$ cat src/rtl/parity_frame_rx_pkg.sv
// Shared definitions for the parity frame receiver slice.
//   rx_state_e : receiver FSM states (IDLE, DATA, PAR, STOP)
//   PAR_EVEN / PAR_ODD : values for the PARITY_ODD parameter
package parity_frame_rx_pkg;

    typedef enum logic [1:0] {
        IDLE = 2'd0,
        DATA = 2'd1,
        PAR  = 2'd2,
        STOP = 2'd3
    } rx_state_e;

    localparam bit PAR_EVEN = 1'b0;
    localparam bit PAR_ODD  = 1'b1;

endpackage

$ cat src/rtl/parity_frame_rx_if.sv
// Output bus of the parity frame receiver: received word, error flags and
// the valid/ready handshake.
//   dout       : received data word (DBIT bits)
//   dout_valid : dout and error flags are valid
//   dout_ready : consumer accepts when dout_valid && dout_ready
//   parity_err : parity mismatch, qualified by dout_valid
//   frame_err  : stop bit sampled as 0, qualified by dout_valid
// master = receiver side, slave = consumer side.
interface parity_frame_rx_if #(
    parameter int unsigned DBIT = 8
);
    logic [DBIT-1:0] dout;
    logic            dout_valid;
    logic            dout_ready;
    logic            parity_err;
    logic            frame_err;

    modport master (
        output dout,
        output dout_valid,
        output parity_err,
        output frame_err,
        input  dout_ready
    );

    modport slave (
        input  dout,
        input  dout_valid,
        input  parity_err,
        input  frame_err,
        output dout_ready
    );
endinterface

$ cat src/rtl/parity_frame_rx_frame_out_reg.sv
// One-entry valid/ready holding register with overrun detection.
//   clk, reset_n : clock, asynchronous active-low reset
//   load         : a completed payload is offered this cycle
//   load_data    : payload offered with load
//   ready        : consumer accepts the held entry
//   data, valid  : held payload and its valid flag
//   overrun      : sticky, set when a load is dropped because the slot was
//                  full and not being accepted; cleared only by reset
module frame_out_reg #(
    parameter int unsigned WIDTH = 10
) (
    input  logic             clk,
    input  logic             reset_n,
    input  logic             load,
    input  logic [WIDTH-1:0] load_data,
    input  logic             ready,
    output logic [WIDTH-1:0] data,
    output logic             valid,
    output logic             overrun
);
    logic slot_free;

    // An entry being accepted this cycle frees the slot for a same-cycle load.
    assign slot_free = ~valid | ready;

    always_ff @(posedge clk or negedge reset_n) begin
        if (!reset_n) begin
            data    <= '0;
            valid   <= 1'b0;
            overrun <= 1'b0;
        end else begin
            if (load && slot_free) begin
                data  <= load_data;
                valid <= 1'b1;
            end else if (valid && ready) begin
                valid <= 1'b0;
            end
            if (load && !slot_free) begin
                overrun <= 1'b1;
            end
        end
    end
endmodule

$ cat src/rtl/parity_frame_rx.sv
// Serial frame receiver: start bit, DBIT data bits LSB first, parity bit,
// stop bit, one bit per s_tick. Parity is accumulated as bits arrive.
//   clk, reset_n : clock, asynchronous active-low reset
//   s_tick       : bit-sample strobe; rx_in is sampled only when high
//   rx_in        : synchronized serial input, idle high
//   out_if       : word/error-flag output with valid/ready handshake
//   overrun      : sticky, a completed frame was dropped (slot full)
//   busy         : FSM is not in IDLE
module parity_frame_rx
    import parity_frame_rx_pkg::*;
#(
    parameter int unsigned DBIT       = 8,
    parameter bit          PARITY_ODD = PAR_EVEN
) (
    input  logic                     clk,
    input  logic                     reset_n,
    input  logic                     s_tick,
    input  logic                     rx_in,
    parity_frame_rx_if.master        out_if,
    output logic                     overrun,
    output logic                     busy
);
    localparam int unsigned CW = $clog2(DBIT + 1);

    rx_state_e       state_q, state_d;
    logic [DBIT-1:0] sreg_q, sreg_d;
    logic [CW-1:0]   cnt_q, cnt_d;
    logic            par_q, par_d;
    logic            pe_q, pe_d;
    logic            load;
    logic [DBIT+1:0] load_data;
    logic [DBIT+1:0] out_data;

    always_ff @(posedge clk or negedge reset_n) begin
        if (!reset_n) begin
            state_q <= IDLE;
            sreg_q  <= '0;
            cnt_q   <= '0;
            par_q   <= 1'b0;
            pe_q    <= 1'b0;
        end else begin
            state_q <= state_d;
            sreg_q  <= sreg_d;
            cnt_q   <= cnt_d;
            par_q   <= par_d;
            pe_q    <= pe_d;
        end
    end

    always_comb begin
        state_d   = state_q;
        sreg_d    = sreg_q;
        cnt_d     = cnt_q;
        par_d     = par_q;
        pe_d      = pe_q;
        load      = 1'b0;
        // Frame error is taken straight from the stop-bit sample; no flop needed.
        load_data = {sreg_q, pe_q, ~rx_in};
        if (s_tick) begin
            unique case (state_q)
                IDLE: begin
                    if (!rx_in) begin
                        state_d = DATA;
                        cnt_d   = '0;
                        par_d   = 1'b0;
                    end
                end
                DATA: begin
                    sreg_d = {rx_in, sreg_q[DBIT-1:1]};
                    par_d  = par_q ^ rx_in;
                    cnt_d  = cnt_q + CW'(1);
                    if (cnt_q == CW'(DBIT - 1)) begin
                        state_d = PAR;
                    end
                end
                PAR: begin
                    pe_d    = rx_in ^ par_q ^ PARITY_ODD;
                    state_d = STOP;
                end
                STOP: begin
                    load    = 1'b1;
                    state_d = IDLE;
                end
                default: state_d = IDLE;
            endcase
        end
    end

    frame_out_reg #(
        .WIDTH (DBIT + 2)
    ) u_out_reg (
        .clk       (clk),
        .reset_n   (reset_n),
        .load      (load),
        .load_data (load_data),
        .ready     (out_if.dout_ready),
        .data      (out_data),
        .valid     (out_if.dout_valid),
        .overrun   (overrun)
    );

    assign out_if.dout       = out_data[DBIT+1:2];
    assign out_if.parity_err = out_data[1];
    assign out_if.frame_err  = out_data[0];
    assign busy              = (state_q != IDLE);
endmodule

$ cat src/flat_wrapper.sv
// flat-port wrapper written by rule: the top's interface ports become plain ports
module parity_frame_rx_flat import parity_frame_rx_pkg::*;
#(
    parameter int unsigned DBIT       = 8,
    parameter bit          PARITY_ODD = PAR_EVEN
)
  (clk, reset_n, s_tick, rx_in, overrun, busy, out_if_dout, out_if_dout_valid, out_if_parity_err, out_if_frame_err, out_if_dout_ready);
  parity_frame_rx_if #(.DBIT(DBIT)) out_if_i ();
  input  logic clk;
  input  logic reset_n;
  input  logic s_tick;
  input  logic rx_in;
  output logic overrun;
  output logic busy;
  output wire logic [$bits(out_if_i.dout)-1:0] out_if_dout;
  output wire logic [$bits(out_if_i.dout_valid)-1:0] out_if_dout_valid;
  output wire logic [$bits(out_if_i.parity_err)-1:0] out_if_parity_err;
  output wire logic [$bits(out_if_i.frame_err)-1:0] out_if_frame_err;
  input wire logic [$bits(out_if_i.dout_ready)-1:0] out_if_dout_ready;
  assign out_if_dout = out_if_i.dout;
  assign out_if_dout_valid = out_if_i.dout_valid;
  assign out_if_parity_err = out_if_i.parity_err;
  assign out_if_frame_err = out_if_i.frame_err;
  assign out_if_i.dout_ready = out_if_dout_ready;
  parity_frame_rx #(.DBIT(DBIT), .PARITY_ODD(PARITY_ODD)) u_core (.clk(clk), .reset_n(reset_n), .s_tick(s_tick), .rx_in(rx_in), .out_if(out_if_i), .overrun(overrun), .busy(busy));
endmodule
$ cat config.mk
export PLATFORM = ihp-sg13g2
export DESIGN_NAME = parity_frame_rx_flat
export DESIGN_NICKNAME = d
export VERILOG_FILES = /design/src/rtl/parity_frame_rx_pkg.sv /design/src/rtl/parity_frame_rx_if.sv /design/src/rtl/parity_frame_rx_frame_out_reg.sv /design/src/rtl/parity_frame_rx.sv /design/src/flat_wrapper.sv
export SDC_FILE = /design/constraint.sdc
export NUM_CORES = 1
export LEC_CHECK = 0
export BUFFER_PORTS_ARGS = -buffer_cell sg13g2_buf_2
export CORE_ASPECT_RATIO = 1.2
export CORE_MARGIN = 30
export CORE_UTILIZATION = 31
export CTS_BUF_LIST = sg13g2_buf_16
export DETAILED_ROUTE_END_ITERATION = 12
export SLEW_MARGIN = 40
export SYNTH_ARGS = -nofsm -noshare
export SYNTH_HDL_FRONTEND = slang
export SYNTH_SLANG_ARGS = --single-unit
$ cat constraint.sdc
create_clock -name clk -period 1 [get_ports clk]
set_input_delay 0.3 -clock clk [delete_from_list [all_inputs] [get_ports clk]]
set_output_delay 0.3 -clock clk [all_outputs]
set_load 0.1 [all_outputs]
# Yosys cells after proc, flatten, opt, wreduce, memory -nomap -nowiden
# Cells that the tools add are included.
word_totals:
  register_bits: 28
  in_bits: 5
  out_inout_bits: 13
  word_cells: 42
op_classes:
  n_addsub: 1
  eq_ne: 6
  mux: 11
  bitwise: 4
  n_reduce_logical: 12
op_table:
  columns: ["op", "n"]
  rows:
  - ["$pmux W2 S4", 1]
  - ["$pmux W4 S2", 1]
  - ["$reduce_and A3 Y1", 2]
  - ["$reduce_bool A2 Y1", 3]
  - ["$mux W1", 5]
  - ["$add A4 B1 Y4 const B", 1]
  - ["$eq A2 B2 Y1 const B", 2]
  - ["$eq A4 B3 Y1 const B", 1]
  - ["$mux W2", 2]
  - ["$mux W4", 1]
  - ["$reduce_and A2 Y1", 2]
  - ["$logic_and A1 B1 Y1", 3]
  - ["$eq A2 B1 Y1 const B", 1]
  - ["$logic_not A2 Y1", 1]
  - ["$ne A2 B1 Y1 const B", 1]
  - ["$ne A2 B2 Y1 const B", 1]
  - ["$not A1 Y1", 2]
  - ["$pmux W1 S2", 1]
  - ["$logic_not A1 Y1", 1]
  - ["$or A1 B1 Y1", 1]
  - ["$xor A1 B1 Y1", 1]

# Logic depth before layout (Yosys ltp)
# Gate-level depths: netlist of run 1.
depth:
  word_depth: 5
  mapped_depth: 4
  depth_no_buf: 3

# By module
# Synthesis of run 1 repeated with hierarchy kept, for this count alone.
hier_totals:
  hier_cells: 96
  hier_area_um2: 2168.2
by_module_without_submodules:
  columns: ["module", "n_inst", "cells_per_inst", "area_per_inst_um2", "seq_area_each_um2"]
  rows:
  - ["parity_frame_rx", 1, 67, 1322.7, 783.8]
  - ["frame_out_reg", 1, 29, 845.5, 587.9]

# Worst setup path before layout of run 1
# Ideal clock, no wire load.
synth_path:
  path_type: "flip-flop to output port"
  startpoint: "reg u_core.state_q[0]"
  endpoint: "out busy"
  arrival_ns: 0.752
  required_time_ns: 0.700
  slack_ns: -0.052
  stages_incl_launch_ff: 3
  path_buffers: 0
  path_cell_list: "dfrbpq_1 > inv_1 > nand2_1"
synth_via:
  elab_chain_len: 1
synth_lines:
  columns: ["element", "line", "text"]
  rows:
  - ["start: declaration", "parity_frame_rx.sv:25", "rx_state_e state_q, state_d;"]
  - ["start signal: assignment", "parity_frame_rx.sv:42", "state_q <= state_d;"]
  - ["$reduce_bool A2 Y1", "parity_frame_rx.sv:105", "assign busy = (state_q != IDLE);"]
  - ["end: declaration", "flat_wrapper.sv:14", "output logic busy;"]
# No other way between the ends.

# Worst setup path after layout of run 1
layout_path:
  startpoint: "reg u_core.state_q[1]"
  endpoint: "reg u_core.sreg_q[5]"
layout_via:
  elab_chain_len: 2
layout_lines:
  columns: ["element", "line", "text"]
  rows:
  - ["$eq A2 B1 Y1", "parity_frame_rx.sv:60", "unique case (state_q)"]
  - ["$reduce_and A2 Y1 (no source line)", null, null]
  - ["end signal: assignment", "parity_frame_rx.sv:43", "sreg_q <= sreg_d;"]
  - ["end: declaration", "parity_frame_rx.sv:26", "logic [DBIT-1:0] sreg_q, sreg_d;"]
# No other way between the ends.
# A chain may end at the register's enable or synchronous reset.

==> metrics, run 1 <==
min-delay worst type register to register; setup_tns 0 ns; reg2reg end u_core.sreg_q[5]; Skew-Pair Late Insertion Delay 0.13 ns; CTS tree built; Pint 3.38 mW; skew final 0.00211 ns; Comb power frac a little under 30%; Total GRT Usage 2.32%; number of core rows 24; # resized after CTS 0; hold path cells 2; RePlAce Congestion between 0.4 and 0.5; Final #Nets 135; Via density 5.85; Hold Crit Endpoint u_core.pe_q; worst-path maximum fanout 7; cell at the slowest stage of the critical path dfrbpq_1; DR WL/cell 25.5 um; largest net degree at the start of global routing 9; Startpoint Class register; Mapped Area 2160 sq um; WP data arrival 0.91 ns; Sw Share 30.0%; post-synthesis instance total 95; fin crit share roughly 90%; post-layout minimum cycle time approximately 0.9 ns; Reg power frac 48.8%; initial antenna violation count 0; drt total wl 3.34 mm; WP buf/inv 2; setup repair after global routing missed its margin false; core footprint 6880 sq um; critical path cell sequence buf_1 -> nand3b_1 -> buf_2 -> mux2_1; share of cells above drive strength 1 25.2%; Final Cell Area 2660 sq um; fillers approximately 430; Leakage 280 nW; CP Capture Type register; Initial Utilization 31.4%; I/O Buffers 17; Peak VDD IR 9.40 mV; Area Overhead vs Synth 23.1%; max-fanout violation count 0; die width 136 um; slew margin rel. between 90% and 100%; die height 151 um; DR iter-0 viols 39; FF-to-FF setup slack 0.10 ns; Tap Cells 0; antenna-violating nets left 0; warnings from Yosys 1; post-synthesis register bit count 28; Clock power frac 21.6%; Final setup viols 0; Cell Count, Final, Fillers Out 131; origin of the critical flop-to-flop path u_core.state_q[1]; CTS root buf buf_16; Hold WS 0.288 ns; Crit Path Class register to register; outcome finished clean; Ports 18; clock sink count 28; sequential share of the synthesized area a little under two thirds; die footprint 20600 sq um; Synth Area per Inst about 23 sq um; Least-Margin Pin Slew 0.219 ns; Post-DP Area 2420 sq um; max frequency 1120 MHz; Vias 766; Netlist cell types 21; maximum capacitance violations 0; H-tree depth 2; vias in the first global route between 700 and 800; Final Hold Viols 0; Syn Nets 100; Worst Path Required 1.02 ns; Slew Viols, Final 0; Post-CTS Setup Bufs 0; CTS Hold Buffers Added 0; Reg clk slew, reported paths 0.02 ns; Worst path max stage delay roughly 0.19 ns; grt total ovfl 0; DRC viols 0; crit-path leading delay family buffers and inverters; Hold Startpoint u_core.pe_q; final core utilization 38.7%; hpwl dp between 2 and 3 mm; dpl cells 123; antenna cells 0; DR pass1 iterations 2; Num CTS Buffers 5; Sw Pwr 1.45 mW; PD cells 1810 nW/um^2; CTS max path bufs 2; worst-case reg-to-reg path depth 4; first-pass GRT wire length 5.28 mm
## logic make-up (layout without fill, tap and decap cells)
group | Yosys count | count (layout) | share of synthesized area (%)
and+or+nand+nor | 30 | 30 | 13.4
DFF | 28 | 28 | 63.5
muxes | 17 | 17 | 14.3
AOI/OAI and AO/OA | 15 | 15 | 6.38
buffers and inverters | 5 | 41 | 2.52
## worst min-delay path: stages, from the launching register on
cell and delay [ns]:
dfrbpq_1 0.18, nand2_1 0.04, o21ai_1 0.04
## sequential cells by signal, summed over array words and instances, names as in the netlist
| register | cells |
|---|---|
| u_core.u_out_reg.data | 10 |
| u_core.sreg_q | 8 |
| u_core.u_out_reg.valid | 1 |
| u_core.par_q | 1 |
| u_core.cnt_q | 4 |
| u_core.state_q | 2 |
| u_core.pe_q | 1 |
| u_core.u_out_reg.overrun | 1 |
## layer usage
| layer | vias to the layer above | wire (um) | global-route usage [%] |
|---|---|---|---|
| Metal3 | 4 | 1520 | 3.71 |
| Metal4 | 0 | 16 | 0 |
| Metal2 | 335 | 1810 | 5.76 |
| Metal5 | - | 0 | 0 |
| Metal1 | 427 | - | - |
## Yosys cell counts
| cell | n | area share, % |
|---|---|---|
| nand3_1 | 6 | 2.5 |
| nand2b_2 | 1 | 0.67 |
| inv_1 | 3 | 0.76 |
| nor3_1 | 1 | 0.42 |
| dfrbpq_1 | 28 | 63 |
| nor2b_1 | 6 | 2.5 |
| o21ai_1 | 12 | 5.0 |
| a21oi_1 | 2 | 0.84 |
| buf_4 | 1 | 0.67 |
| nand3b_1 | 3 | 1.8 |
| nand2_1 | 4 | 1.3 |
| nor2b_2 | 1 | 0.59 |
| mux2_1 | 17 | 14 |
| buf_8 | 1 | 1.1 |
| a22oi_1 | 1 | 0.50 |
| or2_1 | 1 | 0.42 |
| nand2b_1 | 2 | 0.84 |
| or4_1 | 1 | 0.67 |
| nor2_1 | 2 | 0.67 |
| and2_1 | 1 | 0.42 |
| nor2_2 | 1 | 0.50 |
## cell usage in the layout (no fill, tap or decap)
master / netlist / routed
nand3b_1: 3 / 3
nand2_2: 0 / 1
dfrbpq_1: 28 / 27
nor2_2: 1 / 1
nor2b_2: 1 / 1
or2_1: 1 / 1
and2_1: 1 / 1
nor3_1: 1 / 1
nand2b_2: 1 / 1
nand2b_1: 2 / 2
nand2_1: 4 / 3
buf_16: 0 / 5
o21ai_1: 12 / 12
nor2b_1: 6 / 6
mux2_1: 17 / 17
buf_2: 0 / 21
buf_8: 1 / 2
buf_1: 0 / 7
nand3_1: 6 / 6
a22oi_1: 1 / 1
nor2_1: 2 / 2
a21oi_1: 2 / 2
dfrbpq_2: 0 / 1
inv_1: 3 / 6
or4_1: 1 / 1
## cell type report
type	instances	area, sq um	share of cell area [%]
clock buffers	5	227	8.53
clock inverters	3	16.3	0.614
inverters	3	16.3	0.614
multi-input cells	62	738	27.8
flip-flops and latches	28	1370	51.6
repair buffers	30	288	10.8
## power groups by stage
stage	combinational (mW)	clock, mW	sequential, mW
CTS	1.45	1.06	2.37
global route	1.52	1.09	2.41
detailed placement	1.45	0	2.38
finish	1.43	1.04	2.36
global placement	1.42	0	2.36
floorplan	0.551	0	2.89
## worst max-delay path by stage
stage | from | end | slack, ns | cells after the start
global placement | s_tick | u_core.sreg_q[3] | 0.009 | 5
detailed placement | s_tick | u_core.u_out_reg.data[8] | -0.002 | 5
global route | u_core.state_q[1] | u_core.sreg_q[5] | 0.02 | 4
floorplan | u_core.u_out_reg.valid | u_core.u_out_reg.data[0] | 0.13 | 4
CTS | u_core.state_q[1] | u_core.sreg_q[5] | 0.1 | 4
finish | u_core.state_q[1] | u_core.sreg_q[5] | 0.10 | 4
## metrics by stage
stage | worst slack (ns) | total power [mW]
6_report | 0.104 | 4.83
3_3_place_gp | 0.00897 | 3.78
4_1_cts | 0.0990 | 4.88
3_5_place_dp | -0.00244 | 3.82
2_1_floorplan | 0.127 | 3.45
5_1_grt | 0.0186 | 5.02
(Power assumes the default switching activity.)
==> run 2, diff against run 1 <==
--- a/config.mk
+++ b/config.mk
@@ -6,12 +6,13 @@
 export NUM_CORES = 1
 export LEC_CHECK = 0
 export BUFFER_PORTS_ARGS = -buffer_cell sg13g2_buf_2
-export CORE_ASPECT_RATIO = 1.2
 export CORE_MARGIN = 30
-export CORE_UTILIZATION = 31
+export CORE_UTILIZATION = 50
 export CTS_BUF_LIST = sg13g2_buf_16
 export DETAILED_ROUTE_END_ITERATION = 12
+export PLACE_DENSITY = 0.73
 export SLEW_MARGIN = 40
 export SYNTH_ARGS = -nofsm -noshare
 export SYNTH_HDL_FRONTEND = slang
+export SYNTH_HIERARCHICAL = 1
 export SYNTH_SLANG_ARGS = --single-unit
==> run 2 against run 1 <==
  * Non-clock buffer count unchanged
  * Count of clock-buffer cells in the layout unchanged
  * Hold slack got worse by 0.0093 ns
  * Synthesized area increased by 0.34%
  * Synthesized cell count increased by 1.1%
  * First-iteration DRC count increased by 13%
  * Utilization increased by 24 points
  * Sequential power increased by 3%
  * Critical path type is now register to output pin
  * Largest power group unchanged
==> metrics, run 2 <==
outcome finished clean (unchanged); Syn Nets 101 (was 100); final core utilization 63.1% (was 38.7%); Startpoint Class register (unchanged); Top reg by flops u_core/u_out_reg/data (was u_core.u_out_reg.data); grt total ovfl 0 (unchanged); hold path cells 2 (unchanged); Worst Path Required 0.70 ns (was 1.02 ns); Tap Cells 0 (unchanged); Total GRT Usage 3.28% (was 2.32%); most frequent cell after synthesis dfrbpq_1 (unchanged); Synth area leader dfrbpq_1 (unchanged); core footprint 4190 sq um (was 6880 sq um); Crit Path Class register to output pin (was register to register); initial antenna violation count 0 (unchanged); CTS tree built (unchanged); Via density 6.16 (was 5.85); critical path cell sequence inv_1 -> nand2_2 -> buf_4 (was buf_1 -> nand3b_1 -> buf_2 -> mux2_1); maximum capacitance violations 0 (unchanged); Synth top area share 63.3% (was 63.5%); Ports 18 (unchanged); worst-path maximum fanout 7 (unchanged); WP data arrival 0.63 ns (was 0.91 ns); max frequency 1070 MHz (was 1120 MHz); Worst path max stage delay 0.21 ns (was 0.19 ns); antenna-violating nets left 0 (unchanged); Final #Nets 136 (was 135); die height 126 um (was 151 um); DR iter-0 viols 44 (was 39); post-synthesis instance total 96 (was 95); post-synthesis register bit count 28 (unchanged); commonest non-fill, non-tap cell in the layout dfrbpq_1 (unchanged); Mapped Area 2170 sq um (was 2160 sq um); GRT Max-Usage Layer Metal2 (unchanged); Num CTS Buffers 5 (unchanged); CP Capture Type output pin (was register); most frequent cells in the layout dfrbpq_1 (25), buf_2 (17), mux2_1 (16) (was dfrbpq_1 (27), buf_2 (21), mux2_1 (17)); Final Hold Viols 0 (unchanged); antenna cells 0 (unchanged); Register Area 1380 sq um (was 1370 sq um); largest net degree at the start of global routing 9 (unchanged); Slew Viols, Final 0 (unchanged); warnings from Yosys 5 (was 1); hpwl dp 2.79 mm (was 2.73 mm); Peak VDD IR 12.1 mV (was 9.40 mV); Synth Area per Inst 22.6 sq um (was 22.7 sq um); H-tree depth 2 (unchanged); CTS root buf buf_16 (unchanged); max-fanout violation count 0 (unchanged); crit-path leading delay family buffers and inverters (unchanged); fin crit share 93.3% (was 89.6%); Post-synth top cells dfrbpq_1 (28), mux2_1 (16), o21ai_1 (14), nand2_1 (6), nor2b_1 (6) (was dfrbpq_1 (28), mux2_1 (17), o21ai_1 (12), nand3_1 (6), nor2b_1 (6)); DR WL/cell 26.8 um (was 25.5 um); post-layout minimum cycle time 0.933 ns (was 0.896 ns); FF-to-FF setup slack 0.16 ns (was 0.10 ns); DRC viols 0 (unchanged); Netlist cell types 21 (unchanged); die footprint 15800 sq um (was 20600 sq um); Area Overhead vs Synth 22.0% (was 23.1%); clock sink count 28 (unchanged); WP buf/inv 2 (unchanged); Reg clk slew, reported paths 0.02 ns (about the same); Final setup viols 0 (unchanged); I/O Buffers 17 (unchanged); Metal4 Use GR 0% (unchanged); Leakage 120 nW (was 280 nW); slew margin rel. 91.3% (about the same); Multi-input gate area 735 sq um (was 738 sq um); fillers 188 (was 433); min-delay worst type register to register (unchanged); drt total wl 3.54 mm (was 3.34 mm); leading post-synthesis cells by cell area dfrbpq_1 (63%), mux2_1 (13%), o21ai_1 (5.9%) (was dfrbpq_1 (63%), mux2_1 (14%), o21ai_1 (5.0%)); Skew-Pair Late Insertion Delay 0.14 ns (was 0.13 ns); max reg flops 10 (unchanged); setup_tns 0 ns (unchanged); Top Registers u_core/u_out_reg/data x10, u_core/sreg_q x8, u_core/cnt_q x4 (was u_core.u_out_reg.data x10, u_core.sreg_q x8, u_core.cnt_q x4); CTS max path bufs 2 (unchanged); die width 126 um (was 136 um); prevailing post-synth register cell dfrbpq_1 (unchanged); DR pass1 iterations 4 (was 2); first-pass GRT wire length 5.49 mm (was 5.28 mm); RePlAce Congestion 0.488 (was 0.495); vias in the first global route 836 (was 798); worst-case reg-to-reg path depth 5 (was 4); Crit path depth 3 (was 4); Vias 813 (was 766); setup repair after global routing missed its margin false (unchanged); Initial Utilization 51.7% (was 31.4%); share of cells above drive strength 1 24.2% (was 25.2%); Least-Margin Pin Slew 0.217 ns (was 0.219 ns); sequential share of the synthesized area 63.3% (was 63.5%); Metal2 GRT Util 8.91% (was 5.76%); cell at the slowest stage of the critical path dfrbpq_2 (was dfrbpq_1); PD cells 1890 nW/um^2 (was 1810 nW/um^2); number of core rows 17 (was 24); skew final 0.00157 ns (was 0.00211 ns); Metal3 Use GR 4.71% (was 3.71%)
[run 2: final timing paths]
path	to	startpoint
worst max-delay path	busy	u_core/state_q[1]
worst min-delay path	u_core/u_out_reg/overrun	u_core/u_out_reg/overrun
worst max register to register	u_core/u_out_reg/data[5]	u_core/state_q[0]
worst min register to register	u_core/u_out_reg/overrun	u_core/u_out_reg/overrun
max in group asynchronous	u_core/cnt_q[3]	reset_n
min in group asynchronous	u_core/state_q[1]	reset_n
[run 2: power by group]
group | internal, mW | switching, mW
Clock | 0.737 | 0.315
Sequential | 2.19 | 0.233
Combinational | 0.512 | 1.02
[run 2: worst reg2reg max path, delay by kind of cell, from the launching register on]
family / cells / stage delay (ns)
simple gates: 3 / 0.26
buf+inv: 1 / 0.11
flops: 1 / 0.22
mux: 1 / 0.14
[run 2: repair_timing]
item | CTS | global route
gates resized for setup | 1 | 2
setup buffers | 0 | 0
gates cloned | 0 | 0
hold buffers | 0 | 0
setup endpoints to repair | 1 | 1
[run 2: final cells by class]
cell class              count  share of cell area, %
clock inverters             3                  0.617
clock buffers               5                   8.57
repair buffers             30                   9.95
multi-input cells          61                   27.8
flip-flops and latches     28                   52.1
inverters                   5                   1.03
[run 2: cells by family (layout without fill, tap and decap cells)]
| family | count (synthesis) | in the layout | share of synthesized area, % |
|---|---|---|---|
| simple gates | 25 | 25 | 11.0 |
| flops | 28 | 28 | 63.3 |
| xor+xnor | 1 | 1 | 0.669 |
| buf+inv | 7 | 43 | 3.01 |
| compound gates | 18 | 18 | 7.78 |
| mux | 17 | 17 | 14.3 |
[run 2: layer usage]
metal / wire (um) / part of all wire, % / vias up
Metal5: 0 / 0 / -
Metal4: 83 / 2.3 / 0
Metal3: 1440 / 41 / 20
Metal2: 2010 / 57 / 366
Metal1: - / - / 427
[run 2: per-stage QoR]
stage	worst slack [ns]	power (mW)	std cells	area, sq um	hold WS [ns]
final	0.0672	5.01	132	2650	0.279
after global routing	0.0207	5.19	132	2650	0.310
after CTS	0.0121	5.04	132	2640	0.281
after detailed placement	0.0147	3.97	124	2390	0.274
after global placement	0.0345	3.91	124	2390	0.270
after floorplan	0.139	3.60	96	2170	0.262
==> run 3, diff against run 2 <==
--- a/config.mk
+++ b/config.mk
@@ -10,7 +10,7 @@
 export CORE_UTILIZATION = 50
 export CTS_BUF_LIST = sg13g2_buf_16
 export DETAILED_ROUTE_END_ITERATION = 12
-export PLACE_DENSITY = 0.73
+export PLACE_DENSITY = 0.77
 export SLEW_MARGIN = 40
 export SYNTH_ARGS = -nofsm -noshare
 export SYNTH_HDL_FRONTEND = slang
==> run 3 against run 2 <==
  * Power hardly changed
  * Sequential share of layout area decreased by 0.24 points
  * Flip-flop and latch count stayed put
  * Critical endpoint unchanged
  * Largest cell class unchanged
==> metrics, run 3 (same netlist as run 2, synthesis figures left out) <==
outcome finished clean (unchanged); Crit Path Class register to output pin (unchanged); skew final 0.00356 ns (was 0.00157 ns); Vias 794 (was 813); Via density 6.06 (was 6.16); reg2reg end u_core/u_out_reg/data[2] (was u_core/u_out_reg/data[5]); CTS Hold Buffers Added 0 (unchanged); CP Capture Type output pin (unchanged); number of core rows 17 (unchanged); FF-to-FF setup slack 0.09 ns (was 0.16 ns); clock sink count 28 (unchanged); Final #Nets 135 (was 136); Hold WS 0.278 ns (was 0.279 ns); Area Overhead vs Synth 22.3% (was 22.0%); Top reg by flops u_core/u_out_reg/data (unchanged); CTS tree built (unchanged); commonest non-fill, non-tap cell in the layout dfrbpq_1 (unchanged); min-delay worst type register to register (unchanged); first-pass GRT wire length 5.44 mm (was 5.49 mm); Hold Startpoint u_core/pe_q (was u_core/u_out_reg/overrun); most frequent cells in the layout dfrbpq_1 (27), buf_2 (17), mux2_1 (16) (was dfrbpq_1 (25), buf_2 (17), mux2_1 (16)); core footprint 4190 sq um (unchanged); hpwl dp 2.66 mm (was 2.79 mm); Post-DP Area 2390 sq um (unchanged); Initial Utilization 51.7% (unchanged); Peak VDD IR 9.02 mV (was 12.1 mV); vias in the first global route 828 (was 836); Final Cell Area 2650 sq um (about the same); H-tree depth 2 (unchanged); final core utilization 63.2% (was 63.1%); max frequency 1040 MHz (was 1070 MHz); Worst path max stage delay 0.22 ns (was 0.21 ns); critical path cell sequence inv_1 -> nand2_2 -> buf_8 (was inv_1 -> nand2_2 -> buf_4); initial antenna violation count 0 (unchanged); Total GRT Usage 3.23% (was 3.28%); PD cells 1890 nW/um^2 (about the same); CP startpoint u_core/state_q[1] (unchanged); antenna cells 0 (unchanged); post-layout minimum cycle time 0.962 ns (was 0.933 ns); grt total ovfl 0 (unchanged); I/O Buffers 17 (unchanged); Slew Viols, Final 0 (unchanged); Least-Margin Pin Slew 0.222 ns (was 0.217 ns); origin of the critical flop-to-flop path u_core/state_q[1] (was u_core/state_q[0]); DR pass1 iterations 4 (unchanged); Startpoint Class register (unchanged); fin crit share 96.2% (was 93.3%); Num CTS Buffers 5 (unchanged); Leakage 115 nW (was 120 nW); Post-CTS Setup Bufs 0 (unchanged); crit-path leading delay family flip-flops (was buffers and inverters); Tap Cells 0 (unchanged); WP buf/inv 2 (unchanged); Power Total 5.01 mW (about the same); Skew-Pair Late Insertion Delay 0.14 ns (about the same); DR iter-0 viols 38 (was 44); Metal2 WL 1.92 mm (was 2.01 mm); Final setup viols 0 (unchanged); CTS max path bufs 2 (unchanged); DRC viols 0 (unchanged); fillers 212 (was 188); Final Hold Viols 0 (unchanged); Metal3 WL 1.48 mm (was 1.44 mm); die footprint 15800 sq um (unchanged); die height 126 um (unchanged); Top Registers u_core/u_out_reg/data x10, u_core/sreg_q x8, u_core/cnt_q x4 (unchanged); CTS root buf buf_16 (unchanged); setup_tns 0 ns (unchanged); max-fanout violation count 0 (unchanged); die width 126 um (unchanged); cell at the slowest stage of the critical path dfrbpq_1 (was dfrbpq_2); DR WL/cell 26.2 um (was 26.8 um); worst-case reg-to-reg path depth 5 (unchanged); Reg clk slew, reported paths 0.02 ns (about the same); Worst Path Required 0.70 ns (about the same); WP data arrival 0.66 ns (was 0.63 ns); worst-path maximum fanout 7 (unchanged); RePlAce Congestion 0.488 (about the same); antenna-violating nets left 0 (unchanged); routed wire length on Metal4 36 um (was 83 um); maximum capacitance violations 0 (unchanged); Hold Crit Endpoint u_core/pe_q (was u_core/u_out_reg/overrun); max reg flops 10 (unchanged); largest net degree at the start of global routing 9 (unchanged); share of cells above drive strength 1 23.7% (was 24.2%); Ports 18 (unchanged); slew margin rel. 91.1% (was 91.3%); drt total wl 3.44 mm (was 3.54 mm); hold path cells 2 (unchanged)
## run 3: how the worst max path moves through the flow
stage | cells past startpoint | endpoint
floorplan | 2 | busy
global placement | 6 | u_core/u_out_reg/data[2]
detailed placement | 6 | u_core/u_out_reg/data[2]
CTS | 3 | busy
global route | 3 | busy
finish | 3 | busy
## run 3: worst min-delay path, delay by kind of cell, from the launching register on
family,cells,cell delay (ns)
DFF,1,0.17
AOI/OAI and AO/OA,1,0.04
and+or+nand+nor,1,0.03
## run 3: what timing repair did
action / CTS / global route
resized for setup: 1 / 1
hold endpoints to repair: 0 / 0
endpoints found under the setup margin: 1 / 1
## run 3: area by class of cell
| class | count | area, sq um | share of cell area, % |
|---|---|---|---|
| inverters | 5 | 27.2 | 1.03 |
| flip-flops and latches | 28 | 1370 | 51.8 |
| repair buffers | 29 | 272 | 10.3 |
| clock buffers | 5 | 227 | 8.56 |
| clock inverters | 3 | 16.3 | 0.616 |
| multi-input cells | 61 | 735 | 27.7 |
## run 3: metrics by stage
stage / instances / setup WS (ns)
final: 131 / 0.0379
after global placement: 123 / 0.0418
after floorplan: 96 / 0.139
after CTS: 131 / 0.00355
after global routing: 131 / -0.00416
after detailed placement: 123 / 0.0190
## run 3: power by group
group | internal, mW | total (mW) | switching (mW)
Sequential | 2.18 | 2.41 | 0.226
Clock | 0.737 | 1.05 | 0.310
Combinational | 0.529 | 1.55 | 1.03
Total | 3.45 | 5.01 | 1.56
## run 3: routing by layer
layer	global-route usage (%)	vias up	share of wire [%]
Metal1	-	427	-
Metal5	0	-	0
Metal3	4.80	10	43
Metal4	0	0	1.0
Metal2	8.56	357	56
